==> src/rtl/mul_bus_master.sv <==
// Bus initiator for the two-operand multiplier peripheral: writes A to address 0,
// B to address 1, reads the product, with ready handshake, post-reset clear and timeout.
module mul_bus_master #(
    parameter int SZin = 8,
    parameter int TMO  = 16
) (
    input  logic              clk,
    input  logic              res,
    input  logic              start,
    input  logic [SZin-1:0]   op_a,
    input  logic [SZin-1:0]   op_b,
    output logic              busy,
    output logic              done,
    output logic              err,
    output logic [2*SZin-1:0] result,
    output logic              sel,
    output logic              wrt,
    output logic              addr_b,
    output logic [SZin-1:0]   wdata,
    output logic              bus_nres,
    input  logic              ready,
    input  logic [2*SZin-1:0] rdata
);
    localparam int CNT_W = $clog2(TMO + 1);

    typedef enum logic [3:0] {
        CLR, IDLE, WR_A, GAP_A, WR_B, GAP_B, RD, DONE, ERR
    } state_t;

    state_t           state;
    state_t           state_n;
    logic [CNT_W-1:0] cnt;
    logic [SZin-1:0]  opb_r;
    logic             access;
    logic             qual;
    logic             expired;

    // The first edge of an access ignores ready: it may be left over from the previous access.
    assign access  = (state == WR_A) || (state == WR_B) || (state == RD);
    assign qual    = access && (cnt != '0) && ready;
    assign expired = access && !qual && (cnt == CNT_W'(TMO - 1));

    always_comb begin
        state_n = state;
        case (state)
            CLR:   state_n = IDLE;
            IDLE:  if (start) state_n = WR_A;
            WR_A:  if (qual) state_n = GAP_A; else if (expired) state_n = ERR;
            GAP_A: state_n = WR_B;
            WR_B:  if (qual) state_n = GAP_B; else if (expired) state_n = ERR;
            GAP_B: state_n = RD;
            RD:    if (qual) state_n = DONE; else if (expired) state_n = ERR;
            DONE:  state_n = IDLE;
            ERR:   state_n = IDLE;
            default: state_n = CLR;
        endcase
    end

    // Outputs are registered from the next state so they line up with the state register.
    always_ff @(posedge clk or posedge res) begin
        if (res) begin
            state    <= CLR;
            cnt      <= '0;
            sel      <= 1'b1;
            wrt      <= 1'b0;
            addr_b   <= 1'b0;
            wdata    <= '0;
            bus_nres <= 1'b0;
            busy     <= 1'b1;
            done     <= 1'b0;
            err      <= 1'b0;
            result   <= '0;
        end else begin
            state    <= state_n;
            cnt      <= (access && state_n == state) ? cnt + CNT_W'(1) : '0;
            sel      <= (state_n == WR_A) || (state_n == WR_B) || (state_n == RD);
            wrt      <= (state_n == WR_A) || (state_n == WR_B);
            bus_nres <= 1'b1;
            busy     <= (state_n != IDLE);
            done     <= (state_n == DONE);
            err      <= (state_n == ERR);
            if (state == IDLE && start) begin
                addr_b <= 1'b0;
                wdata  <= op_a;
            end
            if (state == GAP_A) begin
                addr_b <= 1'b1;
                wdata  <= opb_r;
            end
            if (state == RD && qual) begin
                result <= rdata;
            end
        end
    end

    always_ff @(posedge clk) begin
        if (state == IDLE && start) begin
            opb_r <= op_b;
        end
    end

endmodule
==> config.mk <==
export PLATFORM = ihp-sg13g2
export DESIGN_NAME = mul_bus_master
export DESIGN_NICKNAME = d
export VERILOG_FILES = /design/src/rtl/mul_bus_master.sv
export SDC_FILE = /design/constraint.sdc
export NUM_CORES = 1
export LEC_CHECK = 0
export BUFFER_PORTS_ARGS = -buffer_cell sg13g2_buf_2
export CAP_MARGIN = 10
export CORE_UTILIZATION = 30
export DETAILED_ROUTE_END_ITERATION = 7
export SETUP_SLACK_MARGIN = 0.05
export SLEW_MARGIN = 40
export SYNTH_ARGS = -nofsm -noshare
export SYNTH_HDL_FRONTEND = slang
export SYNTH_SLANG_ARGS = --single-unit
==> constraint.sdc <==
create_clock -name clk -period 3.8 [get_ports clk]
set_clock_uncertainty 0.15 [all_clocks]
set_input_delay 0.38 -clock clk [delete_from_list [all_inputs] [get_ports clk]]
set_output_delay 0.38 -clock clk [all_outputs]
set_load 0.02 [all_outputs]
==> ihp-sg13g2_excerpts/config.mk <==
# From ihp-sg13g2/config.mk (excerpt)
# A value set with ?= is a default, which the design's own settings replace.
export DONT_USE_CELLS += \
sg13g2_lgcp_1 \
sg13g2_sighold \
sg13g2_slgcp_1 \
sg13g2_dfrbp_2
export MIN_ROUTING_LAYER    ?= Metal2
export MAX_ROUTING_LAYER    ?= Metal5
==> ihp-sg13g2_excerpts/tech.lef <==
# From ihp-sg13g2/lef/sg13g2_tech.lef (excerpt)
LAYER Metal2
  TYPE ROUTING ;
  DIRECTION VERTICAL ;
  PITCH 0.48 ;
  WIDTH 0.20 ;
END Metal2
LAYER Metal3
  TYPE ROUTING ;
  DIRECTION HORIZONTAL ;
  PITCH 0.42 ;
  WIDTH 0.20 ;
END Metal3
LAYER Metal4
  TYPE ROUTING ;
  DIRECTION VERTICAL ;
  PITCH 0.48 ;
  WIDTH 0.20 ;
END Metal4
LAYER Metal5
  TYPE ROUTING ;
  DIRECTION HORIZONTAL ;
  PITCH 0.42 ;
  WIDTH 0.20 ;
END Metal5
# From ihp-sg13g2/lef/sg13g2_stdcell.lef (excerpt)
SITE CoreSite
  CLASS CORE ;
  SIZE 0.48 BY 3.78 ;
END CoreSite
==> ihp-sg13g2_excerpts/setRC.tcl <==
# From ihp-sg13g2/setRC.tcl (excerpt)
# Resistance in kohm and capacitance in pF, per um of wire. Final timing uses extracted values instead.
set_layer_rc -layer Metal2 -resistance 2.53519E-03 -capacitance 1.69121E-04
set_layer_rc -layer Metal3 -resistance 1.54329E-03 -capacitance 1.82832E-04
set_layer_rc -layer Metal4 -resistance 6.31424E-04 -capacitance 1.66454E-04
set_layer_rc -layer Metal5 -resistance 6.84051E-04 -capacitance 8.57431E-05
set_wire_rc -signal -resistance 2.07259E-03 -capacitance 1.73072E-04
set_wire_rc -clock -resistance 2.48603E-03 -capacitance 1.44812E-04
==> ihp-sg13g2_excerpts/cells.lib <==
/* Excerpt of the cell library that the flow read, with its values unchanged. Cells: for some kinds
   of gate, the type with the most instances after synthesis of the first run. Some cells of the
   worst setup path after layout of the first run are included. Some of that path's arcs have their
   delay table, with only the index points near the path's slews and loads. Of an arc's conditions,
   only those that set its delay on the path are kept. Other cells, attributes and tables are
   omitted. */
/* ihp-sg13g2/lib/sg13g2_stdcell_typ_1p20V_25C.lib */
library (sg13g2_stdcell_typ_1p20V_25C) {
  delay_model : table_lookup;
  capacitive_load_unit (1,pf);
  leakage_power_unit : "1pW";
  time_unit : "1ns";
  voltage_unit : "1V";
  nom_temperature : 25;
  nom_voltage : 1.2;
  operating_conditions (sg13g2_stdcell_typ_1p20V_25C) {
    process : 1;
    temperature : 25;
    voltage : 1.2;
  }
  lu_table_template (TIMING_DELAY_7x7ds1) {
    variable_1 : input_net_transition;
    variable_2 : total_output_net_capacitance;
  }
  cell (sg13g2_dfrbpq_1) {
    area : 48.9888;
    cell_leakage_power : 510.516;
    pin (Q) {
      direction : "output";
      function : "IQ";
      timing () {
        related_pin : "CLK";
        timing_sense : non_unate;
        timing_type : rising_edge;
        cell_rise (TIMING_DELAY_7x7ds1) {
          index_1 ("0.0186, 0.0966");
          index_2 ("0.0234, 0.039");
          values ( \
            "0.221556, 0.264872", \
            "0.259702, 0.303134" \
          );
        }
      }
    }
    pin (CLK) {
      direction : "input";
      capacitance : 0.00276968;
    }
    pin (D) {
      direction : "input";
      capacitance : 0.00141962;
    }
    pin (RESET_B) {
      direction : "input";
      capacitance : 0.00508666;
    }
    ff (IQ,IQN) {
      clear : "RESET_B'";
      clocked_on : "CLK";
      next_state : "D";
    }
  }
  cell (sg13g2_mux2_2) {
    area : 19.9584;
    cell_leakage_power : 309.292;
    pin (X) {
      direction : "output";
      function : "(!S*A0)+(S*A1)";
      timing () {
        related_pin : "S";
        timing_sense : negative_unate;
        timing_type : combinational;
        when : "(A0 * !A1)";
        cell_fall (TIMING_DELAY_7x7ds1) {
          index_1 ("0.0966, 0.174, 0.3294");
          index_2 ("0.001, 0.0468");
          values ( \
            "0.193317, 0.272163", \
            "0.214624, 0.293276", \
            "0.245266, 0.323874" \
          );
        }
      }
    }
    pin (A0) {
      direction : "input";
      capacitance : 0.00277208;
    }
    pin (A1) {
      direction : "input";
      capacitance : 0.00287527;
    }
    pin (S) {
      direction : "input";
      capacitance : 0.00504218;
    }
  }
  cell (sg13g2_nor4_2) {
    area : 21.7728;
    pin (Y) {
      direction : "output";
      function : "!(A+B+C+D)";
      timing () {
        related_pin : "C";
        timing_sense : negative_unate;
        timing_type : combinational;
        cell_rise (TIMING_DELAY_7x7ds1) {
          index_1 ("0.0966, 0.174");
          index_2 ("0.001, 0.0468");
          values ( \
            "0.115165, 0.392629", \
            "0.13108, 0.416917" \
          );
        }
      }
    }
    pin (A) {
      direction : "input";
      capacitance : 0.00575888;
    }
    pin (B) {
      direction : "input";
      capacitance : 0.00571716;
    }
    pin (C) {
      direction : "input";
      capacitance : 0.00567206;
    }
    pin (D) {
      direction : "input";
      capacitance : 0.00553397;
    }
  }
  cell (sg13g2_o21ai_1) {
    area : 9.072;
    cell_leakage_power : 126.64;
    pin (Y) {
      direction : "output";
      function : "!((A1+A2)*B1)";
      timing () {
        related_pin : "A2";
        timing_sense : negative_unate;
        timing_type : combinational;
        cell_fall (TIMING_DELAY_7x7ds1) {
          index_1 ("0.0186, 0.0966");
          index_2 ("0.001, 0.0234, 0.039");
          values ( \
            "0.0393224, 0.133673, 0.19786", \
            "0.0625656, 0.168741, 0.233757" \
          );
        }
      }
    }
    pin (A1) {
      direction : "input";
      capacitance : 0.00337155;
    }
    pin (A2) {
      direction : "input";
      capacitance : 0.0033406;
    }
    pin (B1) {
      direction : "input";
      capacitance : 0.00320963;
    }
  }
  cell (sg13g2_or4_2) {
    area : 16.3296;
    pin (X) {
      direction : "output";
      function : "(A+B+C+D)";
      timing () {
        related_pin : "A";
        timing_sense : positive_unate;
        timing_type : combinational;
        cell_rise (TIMING_DELAY_7x7ds1) {
          index_1 ("0.0186, 0.0966, 0.174");
          index_2 ("0.001, 0.0468");
          values ( \
            "0.0777149, 0.153337", \
            "0.123099, 0.198971", \
            "0.156137, 0.23381" \
          );
        }
      }
    }
    pin (A) {
      direction : "input";
      capacitance : 0.00256792;
    }
    pin (B) {
      direction : "input";
      capacitance : 0.00249513;
    }
    pin (C) {
      direction : "input";
      capacitance : 0.0024635;
    }
    pin (D) {
      direction : "input";
      capacitance : 0.00237806;
    }
  }
}
* Word level (Yosys, flattened, before mapping)
Cells that the tools add are included. W data, S select, Z words.
Storage, ports and cells: bits in registers 48, bits in latches 0, RAM bits 0, memory bits (read-only) 0, input bits 36, output and inout bits 31, word-level logic and storage cells 56, memories 0
Operators by class: add/subtract/negate cells 1, multipliers 0, divide/modulo/power cells 0, $lt $le $gt $ge 0, eq/ne operators 16, shifts and indexed selects 0, muxes and demuxes 11, bitwise logic cells 0, reduce and logical (&&, ||, !) cells 16
Operators with widths (count):
- $eq A4 B3 Y1 const B | 7
- $pmux W4 S7 | 1
- $mux W4 | 5
- $mux W8 | 2
- $eq A4 B2 Y1 const B | 3
- $eq A4 B4 Y1 const B | 2
- $logic_and A1 B1 Y1 | 7
- $add A5 B1 Y5 const B | 1
- $eq A5 B4 Y1 const B | 1
- $mux W5 | 1
- $reduce_bool A5 Y1 | 1
- $eq A4 B1 Y1 const B | 1
- $eq A4 B4 Y1 | 1
- $logic_not A4 Y1 | 1
- $logic_or A1 B1 Y1 | 4
- $ne A4 B1 Y1 const B | 1
- $reduce_or A3 Y1 | 1
- $mux W1 | 2
- $reduce_bool A2 Y1 | 1
- $logic_not A1 Y1 | 1

* Longest topological paths before layout
Gate-level depths: netlist of the first run.
word-level depth 14, gate-level depth with buffers 6, mapped depth without buffers 4

* Worst setup path after synthesis of the first run
OpenSTA, ideal clock, no wires.
path kind input-to-reg, start in ready, end reg result[0], library setup time 123 ps, arrival time 1191 ps, required time 3527 ps, path slack 2335 ps, stages on the path 4, buffers on the path 1, cells stage by stage o21ai_1 > nor4_2 > buf_8 > mux2_2
On the way: cells in the longest elaborated chain, start to end 2
Ends and longest elaborated chain:
- start: declaration | line 21 | input logic ready,
- $logic_and A1 B1 Y1 | line 40 | assign qual = access && (cnt != '0) && ready;
- $logic_and A1 B1 Y1 | line 90 | if (state == RD && qual) begin
- end signal: assignment | line 91 | result <= rdata;
- end: declaration | line 15 | output logic [2*SZin-1:0] result,
No other way between the ends. A chain may end at the register's enable or synchronous reset.

* Final worst setup path of the first run
start reg cnt[0], end reg result[5]
On the way: cells in the longest elaborated chain, start to end 4
Ends and longest elaborated chain:
- start: declaration | line 32 | logic [CNT_W-1:0] cnt;
- start signal: assignment | line 75 | cnt <= (access && state_n == state) ? cnt + CNT_W'(1) : '0;
- $reduce_bool A5 Y1 | line 40
- $logic_and A1 B1 Y1 (2 in a row) | line 40
- $logic_and A1 B1 Y1 | line 90
No other way between the ends.

* The excerpt's cells in the synthesized netlist of the first run
Cells by type:
- dfrbpq_1 | count 47, area 2302.5 um2
- mux2_2 | count 16, area 319.3 um2
- o21ai_1 | count 16, area 145.2 um2
- nor4_2 | count 1, area 21.8 um2
- or4_2 | count 1, area 16.3 um2
- other types (22) | count 83, area 818.0 um2
- total | count 164, area 3623.1 um2

* Worst setup path after layout of the first run, arc by arc
Extracted parasitics: loads include the wires, and delays are computed at the effective capacitance, not at the whole load.
Launch: path kind reg-to-reg, clock arrival at the launching flip-flop 0.2294 ns
Arcs:
- dfrbpq_1 | pins CLK -> Q, edges rise -> rise, input wire delay 0.0000 ns, input transition 0.0469 ns, fanout 7, load 0.0284 pF, cell delay 0.2494 ns
- or4_2 | pins A -> X, edges rise -> rise, input wire delay 0.0001 ns, input transition 0.1210 ns, fanout 3, load 0.0122 pF, cell delay 0.1521 ns
- o21ai_1 | pins A2 -> Y, edges rise -> fall, input wire delay 0.0001 ns, input transition 0.0422 ns, fanout 3, load 0.0148 pF, cell delay 0.1068 ns
- nor4_2 | pins C -> Y, edges fall -> rise, input wire delay 0.0001 ns, input transition 0.1118 ns, fanout 3, load 0.0165 pF, cell delay 0.2125 ns
- buf_1 | pins A -> X, edges rise -> rise, input wire delay 0.0001 ns, input transition 0.1960 ns, fanout 8, load 0.0482 pF, cell delay 0.2437 ns
- buf_1 | pins A -> X, edges rise -> rise, input wire delay 0.0012 ns, input transition 0.2013 ns, fanout 8, load 0.0495 pF, cell delay 0.2487 ns
- mux2_2 | pins S -> X, edges rise -> fall, input wire delay 0.0011 ns, input transition 0.2069 ns, fanout 1, load 0.0054 pF, cell delay 0.2288 ns
End of the path: arrival time 1.6740 ns, required time 3.7622 ns, path slack 2.0882 ns

==> qor.txt, run 1 <==
Clk buf depth - 2
Largest family of logic cells by synthesized area - multiplexers
Most frequent CP cell - buf_1
Final #Nets - 291
Hold Startpoint - wdata[5]
Compound-Gate Fraction of Synth Area - 8.856%
Die Y-Extent - 144.9 um
Fmax - 584.2 MHz
Gpl congestion - 0.5118
Area growth from synthesis to layout - 22.53%
Req. time, crit path - 3760 ps
Slew margin rel. - 78.93%
Vias post-DR - 1393
Root Driver - buf_4
Synth Register Bits - 47
Final setup vio count - 0
Fraction of layout cells with a size suffix above 1 - 36.61%
Post-CTS Repair Setup Buffers - 0
Clock latency on the worst-skew pair - 230 ps
CP Capture Type - flip-flop
CTS hold repair buffers - 0
Total Die Area - 21000 um2
Router iterations before antenna repair - 4
Placed cell area - 4304 um2
Distinct cells, synth - 27
Setup ws final - 2088 ps
Initial DRC Count - 61
Fin. Hold Viols - 0
Wire length on Metal4 - 24 um
Site Rows - 28
Most frequent cells in the layout - 66 x buf_2, 47 x dfrbpq_1, 16 x inv_1, 16 x o21ai_1, 16 x mux2_2
Grt total ovfl - 0
Wire length of the first global-routing pass - 10.32 mm
Leading cell type in the layout, fill and taps excluded - buf_2
Pin count of the biggest net entering global routing - 9
Antenna diodes - 0
Leak - 0.4656 uW
WP buf/inv - 2
Number of global-route vias before repair - 1582
Crit path DAT - 1670 ps
Clock transition at path regs - 50 ps
Max_cap viols - 0
Total power - 1691 uW
Syn Inst Count - 164
GR peak layer - Metal2
Worst-Margin Slew - 528.3 ps
Startpoint types - flip-flop
Port buffer count - 66
Reg-to-Reg Start - cnt[0]
Slowest stage delay, CP - 250 ps
Core Footprint - 11580 um2
Maximum vdd drop - 2.076 mV
Register area share after synthesis - 63.55%
Tap cells - 0
Min cycle time layout - 1712 ps
Metal3 GRT Util - 7.482%
PwrDens - 380.9 nW/um2
Max-fanout violation count - 0
Per-cell routed wire length - 25.94 um
Synth warnings - 1
Post-Syn Area per Cell - 22.09 um2
Final TNS setup - 0 ps
Worst setup path category - flip-flop to flip-flop
# IOs - 67
DR DRC count - 0
Hold Crit Class - flip-flop to flip-flop
Global-route Metal2 utilization - 10.82%
WL final - 6.589 mm
HPWL Detailed - 5.209 mm
Kind of cell adding the most delay to the critical path - buffers and inverters
Antenna violations before repair - 0
H-tree depth - 3
Gr usage total - 4.479%
Xor and xnor area share after synthesis - 2.003%
Setup WS pre-CTS - 2010 ps
Filler cell count - 739
Post-Route Utilization - 38.33%
CP Launch Point - cnt[0]
Die W - 144.9 um
RSZ-0062 raised after global routing - no
Status - complete, no violations
Slowest cell on crit path - dfrbpq_1
CTS sink count - 47
Simple-gate area share of the yosys netlist - 8.864%
Antenna viol nets, final - 0
Post-CTS sizing - 0
Post-route cell area - 4440 um2
Via density - 5.484
Routed Metal2 length - 3.513 mm
Wire length on Metal3 - 3.051 mm
Mux share of post-synthesis cell area - 12.32%
Initial core utilization - 31.28%
Crit-path cells - or4_2 -> o21ai_1 -> nor4_2 -> buf_1 -> buf_1 -> mux2_2
Crit path max fanout - 8
Slew Viols, Final - 0
GRT Metal4 Usage - 0%
Synth Cell Area - 3623 um2
CTS Buf Count - 9
Fin crit share - 45.05%
CTS tree - done
layer usage:
layer,share of wire (%),up-vias
Metal1,-,777
Metal2,53,608
Metal3,46,8
Metal4,0.36,0
Metal5,0,-
registers in the layout, summed over array words and instances (netlist names):
| name | cells |
|---|---|
| bus_nres | 1 |
| busy | 1 |
| addr_b | 1 |
| err | 1 |
| opb_r | 8 |
| sel | 1 |
| cnt | 5 |
| result | 16 |
| done | 1 |
| wdata | 8 |
| state | 3 |
| wrt | 1 |
synth_stat cells, drive strengths merged:
cell     n  share of area (%)
a21oi    5                1.3
a221oi   3                1.2
a22oi    8                2.4
and2     5                1.3
buf      7                2.0
dfrbpq  47                 64
inv     15                2.3
mux2    23                 12
nand2    6                1.2
nand2b   3               0.75
nand3    2               0.50
nand4    2               0.60
nor2     5                1.0
nor2b    2               0.50
nor3     2               0.50
nor4     2               0.90
o21ai   16                4.0
or2      2               0.50
or3      2               0.70
or4      1               0.45
tiehi    1               0.20
xnor2    4                1.6
xor2     1               0.40
cell families (layout without fill, tap and decap cells):
logic type,count (synthesis),after routing
and+or+nand+nor,34,34
muxes,23,23
buffers and inverters,22,104
other,1,9
AOI/OAI and AO/OA,32,32
DFF,47,47
xor gates and xnor gates,5,5
worst paths after layout:
check / slack [ps] / cells after the start / endpoint
worst max-delay path: 2090 / 6 / result[5]
worst min-delay path: 150 / 2 / wdata[5]
worst max register to register: 2090 / 6 / result[5]
worst min register to register: 150 / 2 / wdata[5]
max in group asynchronous: 2420 / 5 / cnt[2]
min in group asynchronous: 280 / 2 / result[1]
report_power, final:
part	total [uW]	internal (uW)	switching [uW]
Clock	194	87.9	106
Sequential	1020	954	69.3
Combinational	473	235	238
Total	1690	1280	414
cell type report:
class / count / area, um2 / share of cell area (%)
clock inverters: 1 / 5.443 / 0.1226
repair buffers: 79 / 693.1 / 15.61
multi-input cells: 94 / 1161 / 26.15
tie cells: 9 / 65.32 / 1.471
flip-flops and latches: 47 / 2302 / 51.86
clock buffers: 9 / 130.6 / 2.942
inverters: 15 / 81.65 / 1.839
worst min-delay path: cells and delay by family, from the launching register on:
| kind | cells | cell delay (ps) |
|---|---|---|
| DFF | 1 | 180 |
| AOI/OAI and AO/OA | 1 | 50 |
| buffers and inverters | 1 | 30 |
stage by stage:
stage	cells	hold slack, ps
floorplan	172	129.6
global placement	244	139.2
detailed placement	244	141.3
CTS	254	149.2
global route	254	134.3
finish	254	153.2
Power figures use the tool's default switching activity.
==> inputs of run 2 (changes only) <==
Settings changed: ABC_AREA set to 1.
Clock period 3.8 ns to 1.6 ns, I/O delays scaled along.
==> qor.txt, run 2 <==
Status - complete, no violations
Most frequent cells in the layout - 68 x buf_2, 47 x dfrbpq_1, 32 x dlygate4sd3_1, 28 x nand2_1, 24 x mux2_1
Post-CTS sizing - 0 (unchanged)
Leak - 0.4457 uW (-4.3%)
Die Y-Extent - 145.5 um (+0.38%)
Clk buf depth - 2 (unchanged)
Distinct cells, synth - 25 (-7.4%)
Clock transition at path regs - 50 ps (about the same)
Max_cap viols - 0 (unchanged)
Site Rows - 28 (unchanged)
Fraction of layout cells with a size suffix above 1 - 31.15% (-5.5 points)
PwrDens - 815.6 nW/um2 (+110%)
Most frequent cells after synthesis - 47 x dfrbpq_1, 28 x nand2_1, 24 x mux2_1, 17 x inv_1
Antenna diodes - 0 (unchanged)
Synth warnings - 1 (unchanged)
CTS Buf Count - 9 (unchanged)
Slew margin rel. - 87.96% (+9.0 points)
Biggest register - result
Worst R2R Path Depth - 6 (unchanged)
Worst-Margin Slew - 301.9 ps (-226.3 ps)
Via density - 4.885 (-11%)
CTS tree - done
Root Driver - buf_4
Final setup vio count - 0 (unchanged)
Maximum vdd drop - 5.210 mV (+150%)
Total Die Area - 21160 um2 (+0.76%)
Critical Path End - result[4]
DR DRC count - 0 (unchanged)
Die W - 145.5 um (+0.38%)
Biggest regs - result x16, opb_r x8, wdata x8
Antenna violations before repair - 0 (unchanged)
Vias post-DR - 1490 (+7.0%)
Pin count of the biggest net entering global routing - 9 (unchanged)
Share of the synthesized area in the top cell type - 62.92% (-0.63 points)
Req. time, crit path - 1560 ps (-2200 ps)
Register area share after synthesis - 62.92% (-0.63 points)
CP Launch Point - state[1]
Max reg flops - 16 (unchanged)
Slew Viols, Final - 0 (unchanged)
Final TNS setup - 0 ps (unchanged)
Hold Crit Class - primary input to asynchronous set/reset pin
Crit path max fanout - 8 (unchanged)
Final #Nets - 342 (+18%)
Router iterations before antenna repair - 4 (unchanged)
Tap cells - 0 (unchanged)
# IOs - 67 (unchanged)
Per-cell routed wire length - 22.30 um (-14%)
Reg2reg setup slack - 280 ps (-1800 ps)
Fin. Hold Viols - 0 (unchanged)
Worst setup path category - flip-flop to flip-flop
Number of global-route vias before repair - 1668 (+5.4%)
Fmax - 760.3 MHz (+30%)
Area growth from synthesis to layout - 37.33%
Top cells by area, synth - dfrbpq_1 63%, mux2_1 12%, nand2_1 5.6%
Syn Inst Count - 181 (+10%)
RSZ-0062 raised after global routing - no
Reg-to-Reg End - result[4]
CP Capture Type - flip-flop
Leading cell type in the layout, fill and taps excluded - buf_2
Fin crit share - 82.20% (+37 points)
Crit path DAT - 1280 ps (-390 ps)
Gpl congestion - 0.5165 (+0.92%)
Post-Syn Area per Cell - 20.22 um2 (-8.5%)
Max-fanout violation count - 0 (unchanged)
Reg-to-Reg Start - state[1]
HPWL Detailed - 5.431 mm (+4.3%)
Gr usage total - 4.554% (+0.075 points)
Smallest hold slack - 75.75 ps (-77.48 ps)
WL final - 6.803 mm (+3.2%)
Synth Register Bits - 47 (unchanged)
Initial DRC Count - 34 (-44%)
Ys flop type - dfrbpq_1
Yosys top cell by area - dfrbpq_1
Post-CTS Repair Setup Buffers - 0 (unchanged)
CTS sink count - 47 (unchanged)
Port buffer count - 66 (unchanged)
Startpoint types - flip-flop
Most frequent cell after synthesis - dfrbpq_1
Setup ws final - 284.8 ps (-1803 ps)
Grt total ovfl - 0 (unchanged)
Synth Cell Area - 3660 um2 (+1.0%)
H-tree depth - 3 (unchanged)
Setup WS pre-CTS - 267.4 ps (-1743 ps)
Core Footprint - 11630 um2 (+0.44%)
Antenna viol nets, final - 0 (unchanged)
Clock latency on the worst-skew pair - 230 ps (about the same)
Wire length of the first global-routing pass - 10.58 mm (+2.5%)
Min cycle time layout - 1315 ps (-396.6 ps)
Filler cell count - 707 (-4.3%)
Initial core utilization - 31.46% (+0.18 points)
## run 2: changes by cell type after synthesis, moves of 8 or more
cell,before,now
nand2_1,6,28
mux2_1,7,24
mux2_2,16,0
o21ai_1,16,3
nand3_1,2,10
nor2_2,0,8
## run 2: worst max-delay path, cell delays in order (launching register included)
cell and delay [ps]:
dfrbpq_1 210, inv_1 40, nor2_1 100, nand2_2 90, nor2_2 160, buf_1 240, mux2_1 210
## run 2: kinds of logic after synthesis
logic type	share of synthesized area, %
compound gates	3.220
xor+xnor	0.3966
buf+inv	4.214
flops	62.92
mux	11.90
other cells	0.1983
simple gates	17.15
## run 2: area by class of cell
| cell class | count | area, um2 | share of cell area (%) |
|---|---|---|---|
| repair buffers | 109 | 1212 | 24.12 |
| flip-flops and latches | 47 | 2302 | 45.81 |
| clock buffers | 9 | 130.6 | 2.599 |
| clock inverters | 1 | 5.443 | 0.1083 |
| multi-input cells | 110 | 1196 | 23.79 |
| inverters | 20 | 114.3 | 2.274 |
| tie cells | 9 | 65.32 | 1.300 |
## run 2: how the worst min path moves through the flow
stage                  end  cells after the start
floorplan           cnt[0]                      1
global placement    cnt[0]                      1
detailed placement  cnt[0]                      1
CTS                 addr_b                      2
global route        addr_b                      2
finish              addr_b                      2
## run 2: report_power, final
group          switching (uW)  total, uW  internal, uW
Combinational             635       1210           579
Sequential                162       2440          2280
Clock                     237        446           208
## run 2: per-stage QoR
step           utilization [%]  total power (uW)  instance area (um2)  instances
3_5_place_dp             37.54              3656                 4367        263
4_1_cts                  43.20              4155                 5026        305
2_1_floorplan                -              3197                 3718        189
6_report                 43.20              4099                 5026        305
5_1_grt                  43.20              4333                 5026        305
3_3_place_gp             37.54              3638                 4367        263
## run 2: routing by layer
layer   track usage [%]  vias up  routed length, um
Metal5                0        -                  0
Metal4                0        0                  0
Metal3            7.081        0               2978
Metal2            11.71      626               3824
Metal1                -      864                  -
## run 2: what timing repair did
action / 4_1_cts / 5_1_grt
hold endpoints to repair: 32 / 0
endpoints found under the setup margin: 0 / 0
hold buffers: 32 / 0
==> inputs of run 3 (changes only) <==
Clock period 1.6 ns to 1.07 ns, I/O delays scaled along.
==> qor.txt, run 3 (synthesized netlist as in run 2, its figures left out) <==
Status - finished, violations left
Failing checks - setup timing
Tap cells - 0 (unchanged)
# IOs - 67 (unchanged)
Leading cell type in the layout, fill and taps excluded - buf_2
Gpl congestion - 0.5128 (-0.72%)
Pin count of the biggest net entering global routing - 9 (unchanged)
Slew margin rel. - 91.72% (+3.8 points)
DR DRC count - 0 (unchanged)
Fin. Hold Viols - 0 (unchanged)
Switching Power - 1796 uW (+74%)
CP Capture Type - flip-flop
Fraction of layout cells with a size suffix above 1 - 37.99% (+6.8 points)
Core Footprint - 11630 um2 (unchanged)
CTS sink count - 47 (unchanged)
Per-cell routed wire length - 22.09 um (-0.95%)
Clock share of power - 11.5% (+0.6 points)
Maximum vdd drop - 18.03 mV (+250%)
Min cycle time layout - 1190 ps (-125.2 ps)
Setup ws final - -120.0 ps (-404.8 ps)
Setup WS pre-CTS - -155.1 ps (-422.5 ps)
Pint - 4976 uW (+62%)
RSZ-0062 raised after global routing - yes
Router iterations before antenna repair - 4 (unchanged)
Worst setup path category - flip-flop to flip-flop
CTS hold repair buffers - 33 (+3.1%)
Via density - 4.824 (-1.3%)
Wire length on Metal4 - 41 um (+41 um)
Port buffer count - 66 (unchanged)
Routed Metal2 length - 4.557 mm (+19%)
Flop pwr share - 54.4% (-5.1 points)
Wire length on Metal3 - 3.310 mm (+11%)
Final setup vio count - 43 (+43)
Die W - 145.5 um (unchanged)
Die Y-Extent - 145.5 um (unchanged)
Most frequent cells in the layout - 74 x buf_2, 48 x buf_1, 40 x dfrbpq_1, 33 x dlygate4sd3_1, 24 x mux2_1
H-tree depth - 3 (unchanged)
Multi-input logic area - 1272 um2 (+6.4%)
Vias post-DR - 1727 (+16%)
Req. time, crit path - 1040 ps (-520 ps)
Clk buf depth - 2 (unchanged)
Biggest register - result
Register area - 2315 um2 (+0.55%)
Crit path DAT - 1160 ps (-120 ps)
PwrDens - 1194 nW/um2 (+46%)
Gr usage total - 5.161% (+0.61 points)
Area growth from synthesis to layout - 54.98%
Hold Crit Class - primary input to flip-flop
Antenna viol nets, final - 0 (unchanged)
Total power - 6772 uW (+65%)
Slew Viols, Final - 0 (unchanged)
Filler cell count - 658 (-6.9%)
Clock transition at path regs - 50 ps (about the same)
Crit path max fanout - 5 (-3)
Max_cap viols - 0 (unchanged)
Worst-Margin Slew - 207.5 ps (-94.41 ps)
Max-fanout violation count - 0 (unchanged)
Leak - 0.4208 uW (-5.6%)
Startpoint types - flip-flop
Switching Share - 26.52% (+1.3 points)
Grt total ovfl - 0 (unchanged)
CTS tree - done
Number of global-route vias before repair - 1854 (+11%)
Clock latency on the worst-skew pair - 230 ps (about the same)
Max reg flops - 16 (unchanged)
Root Driver - buf_4
Total Die Area - 21160 um2 (unchanged)
Wire length of the first global-routing pass - 12.20 mm (+15%)
Biggest regs - result x16, opb_r x8, wdata x8
Fmax - 840.3 MHz (+11%)
WL final - 7.909 mm (+16%)
Antenna diodes - 0 (unchanged)
CTS Buf Count - 9 (unchanged)
Site Rows - 28 (unchanged)
Fin crit share - 111.2% (+29 points)
Antenna violations before repair - 0 (unchanged)
HPWL Detailed - 5.701 mm (+5.0%)
Final #Nets - 389 (+14%)
Combinational power share - 34.1% (+4.5 points)
Initial DRC Count - 59 (+74%)
Initial core utilization - 31.46% (unchanged)
run 3: cell count changes in the layout (fill, tap and decap cells not counted), sizes merged:
cell | before | now
buf | 86 | 138
dlygate4sd3 | 32 | 33
run 3: final timing paths:
kind / end / from / cells after the start / slack, ps
setup reg to reg: wrt / cnt[1] / 9 / -120
max in group asynchronous: result[2] / res / 4 / 130
hold / removal: busy / start / 3 / 30
hold reg to reg: wdata[6] / wdata[6] / 2 / 170
setup / recovery: wrt / cnt[1] / 9 / -120
min in group asynchronous: result[5] / res / 3 / 360
run 3: repair_timing:
item	4_1_cts	5_1_grt
resized for setup	23	15
cloned	0	0
setup endpoints to repair	44	45
pin swaps	8	10
setup buffers	4	13
endpoints found under the hold margin	33	1
run 3: per-layer routing:
| metal | GRT usage [%] | part of all wire [%] | vias to the layer above |
|---|---|---|---|
| Metal5 | 0 | 0 | - |
| Metal4 | 0 | 0.52 | 0 |
| Metal3 | 7.705 | 42 | 13 |
| Metal2 | 13.69 | 58 | 743 |
| Metal1 | - | - | 971 |
run 3: worst max-delay path: stages (launching register included):
cell and delay [ps]:
dfrbpq_2 200, nor2_2 80, buf_1 70, nor2b_1 90, nor2b_1 40, nand2_1 50, nand2_2 100, a21oi_2 110
nand4_1 140, nand2_1 50
run 3: layout make-up:
cell class,count,share of cell area (%)
sequential,47,40.82
timing repair buffer,156,30.23
multi-input combinational,110,22.42
clock buffer,15,3.071
inverter,20,2.207
tie,9,1.152
clock inverter,1,0.09597
run 3: per-stage QoR:
| step | instances | util, % | hold WS [ps] | TNS (ps) | instance area, um2 |
|---|---|---|---|---|---|
| 2_1_floorplan | 189 | - | 68.13 | -504.2 | 3749 |
| 3_3_place_gp | 293 | 39.88 | 135.6 | -2655 | 4639 |
| 3_5_place_dp | 293 | 39.88 | 141.9 | -3318 | 4639 |
| 4_1_cts | 346 | 47.83 | 5.028 | -2436 | 5565 |
| 5_1_grt | 358 | 48.75 | 21.65 | -6439 | 5672 |
| 6_report | 358 | 48.75 | 28.97 | -3490 | 5672 |
run 3: power groups by stage:
stage	combinational (uW)	clock, uW	sequential (uW)
5_1_grt	2540	877	3750
2_1_floorplan	910	0	3900
6_report	2310	776	3690
3_5_place_dp	1960	0	3700
4_1_cts	2140	804	3680
3_3_place_gp	1930	0	3700
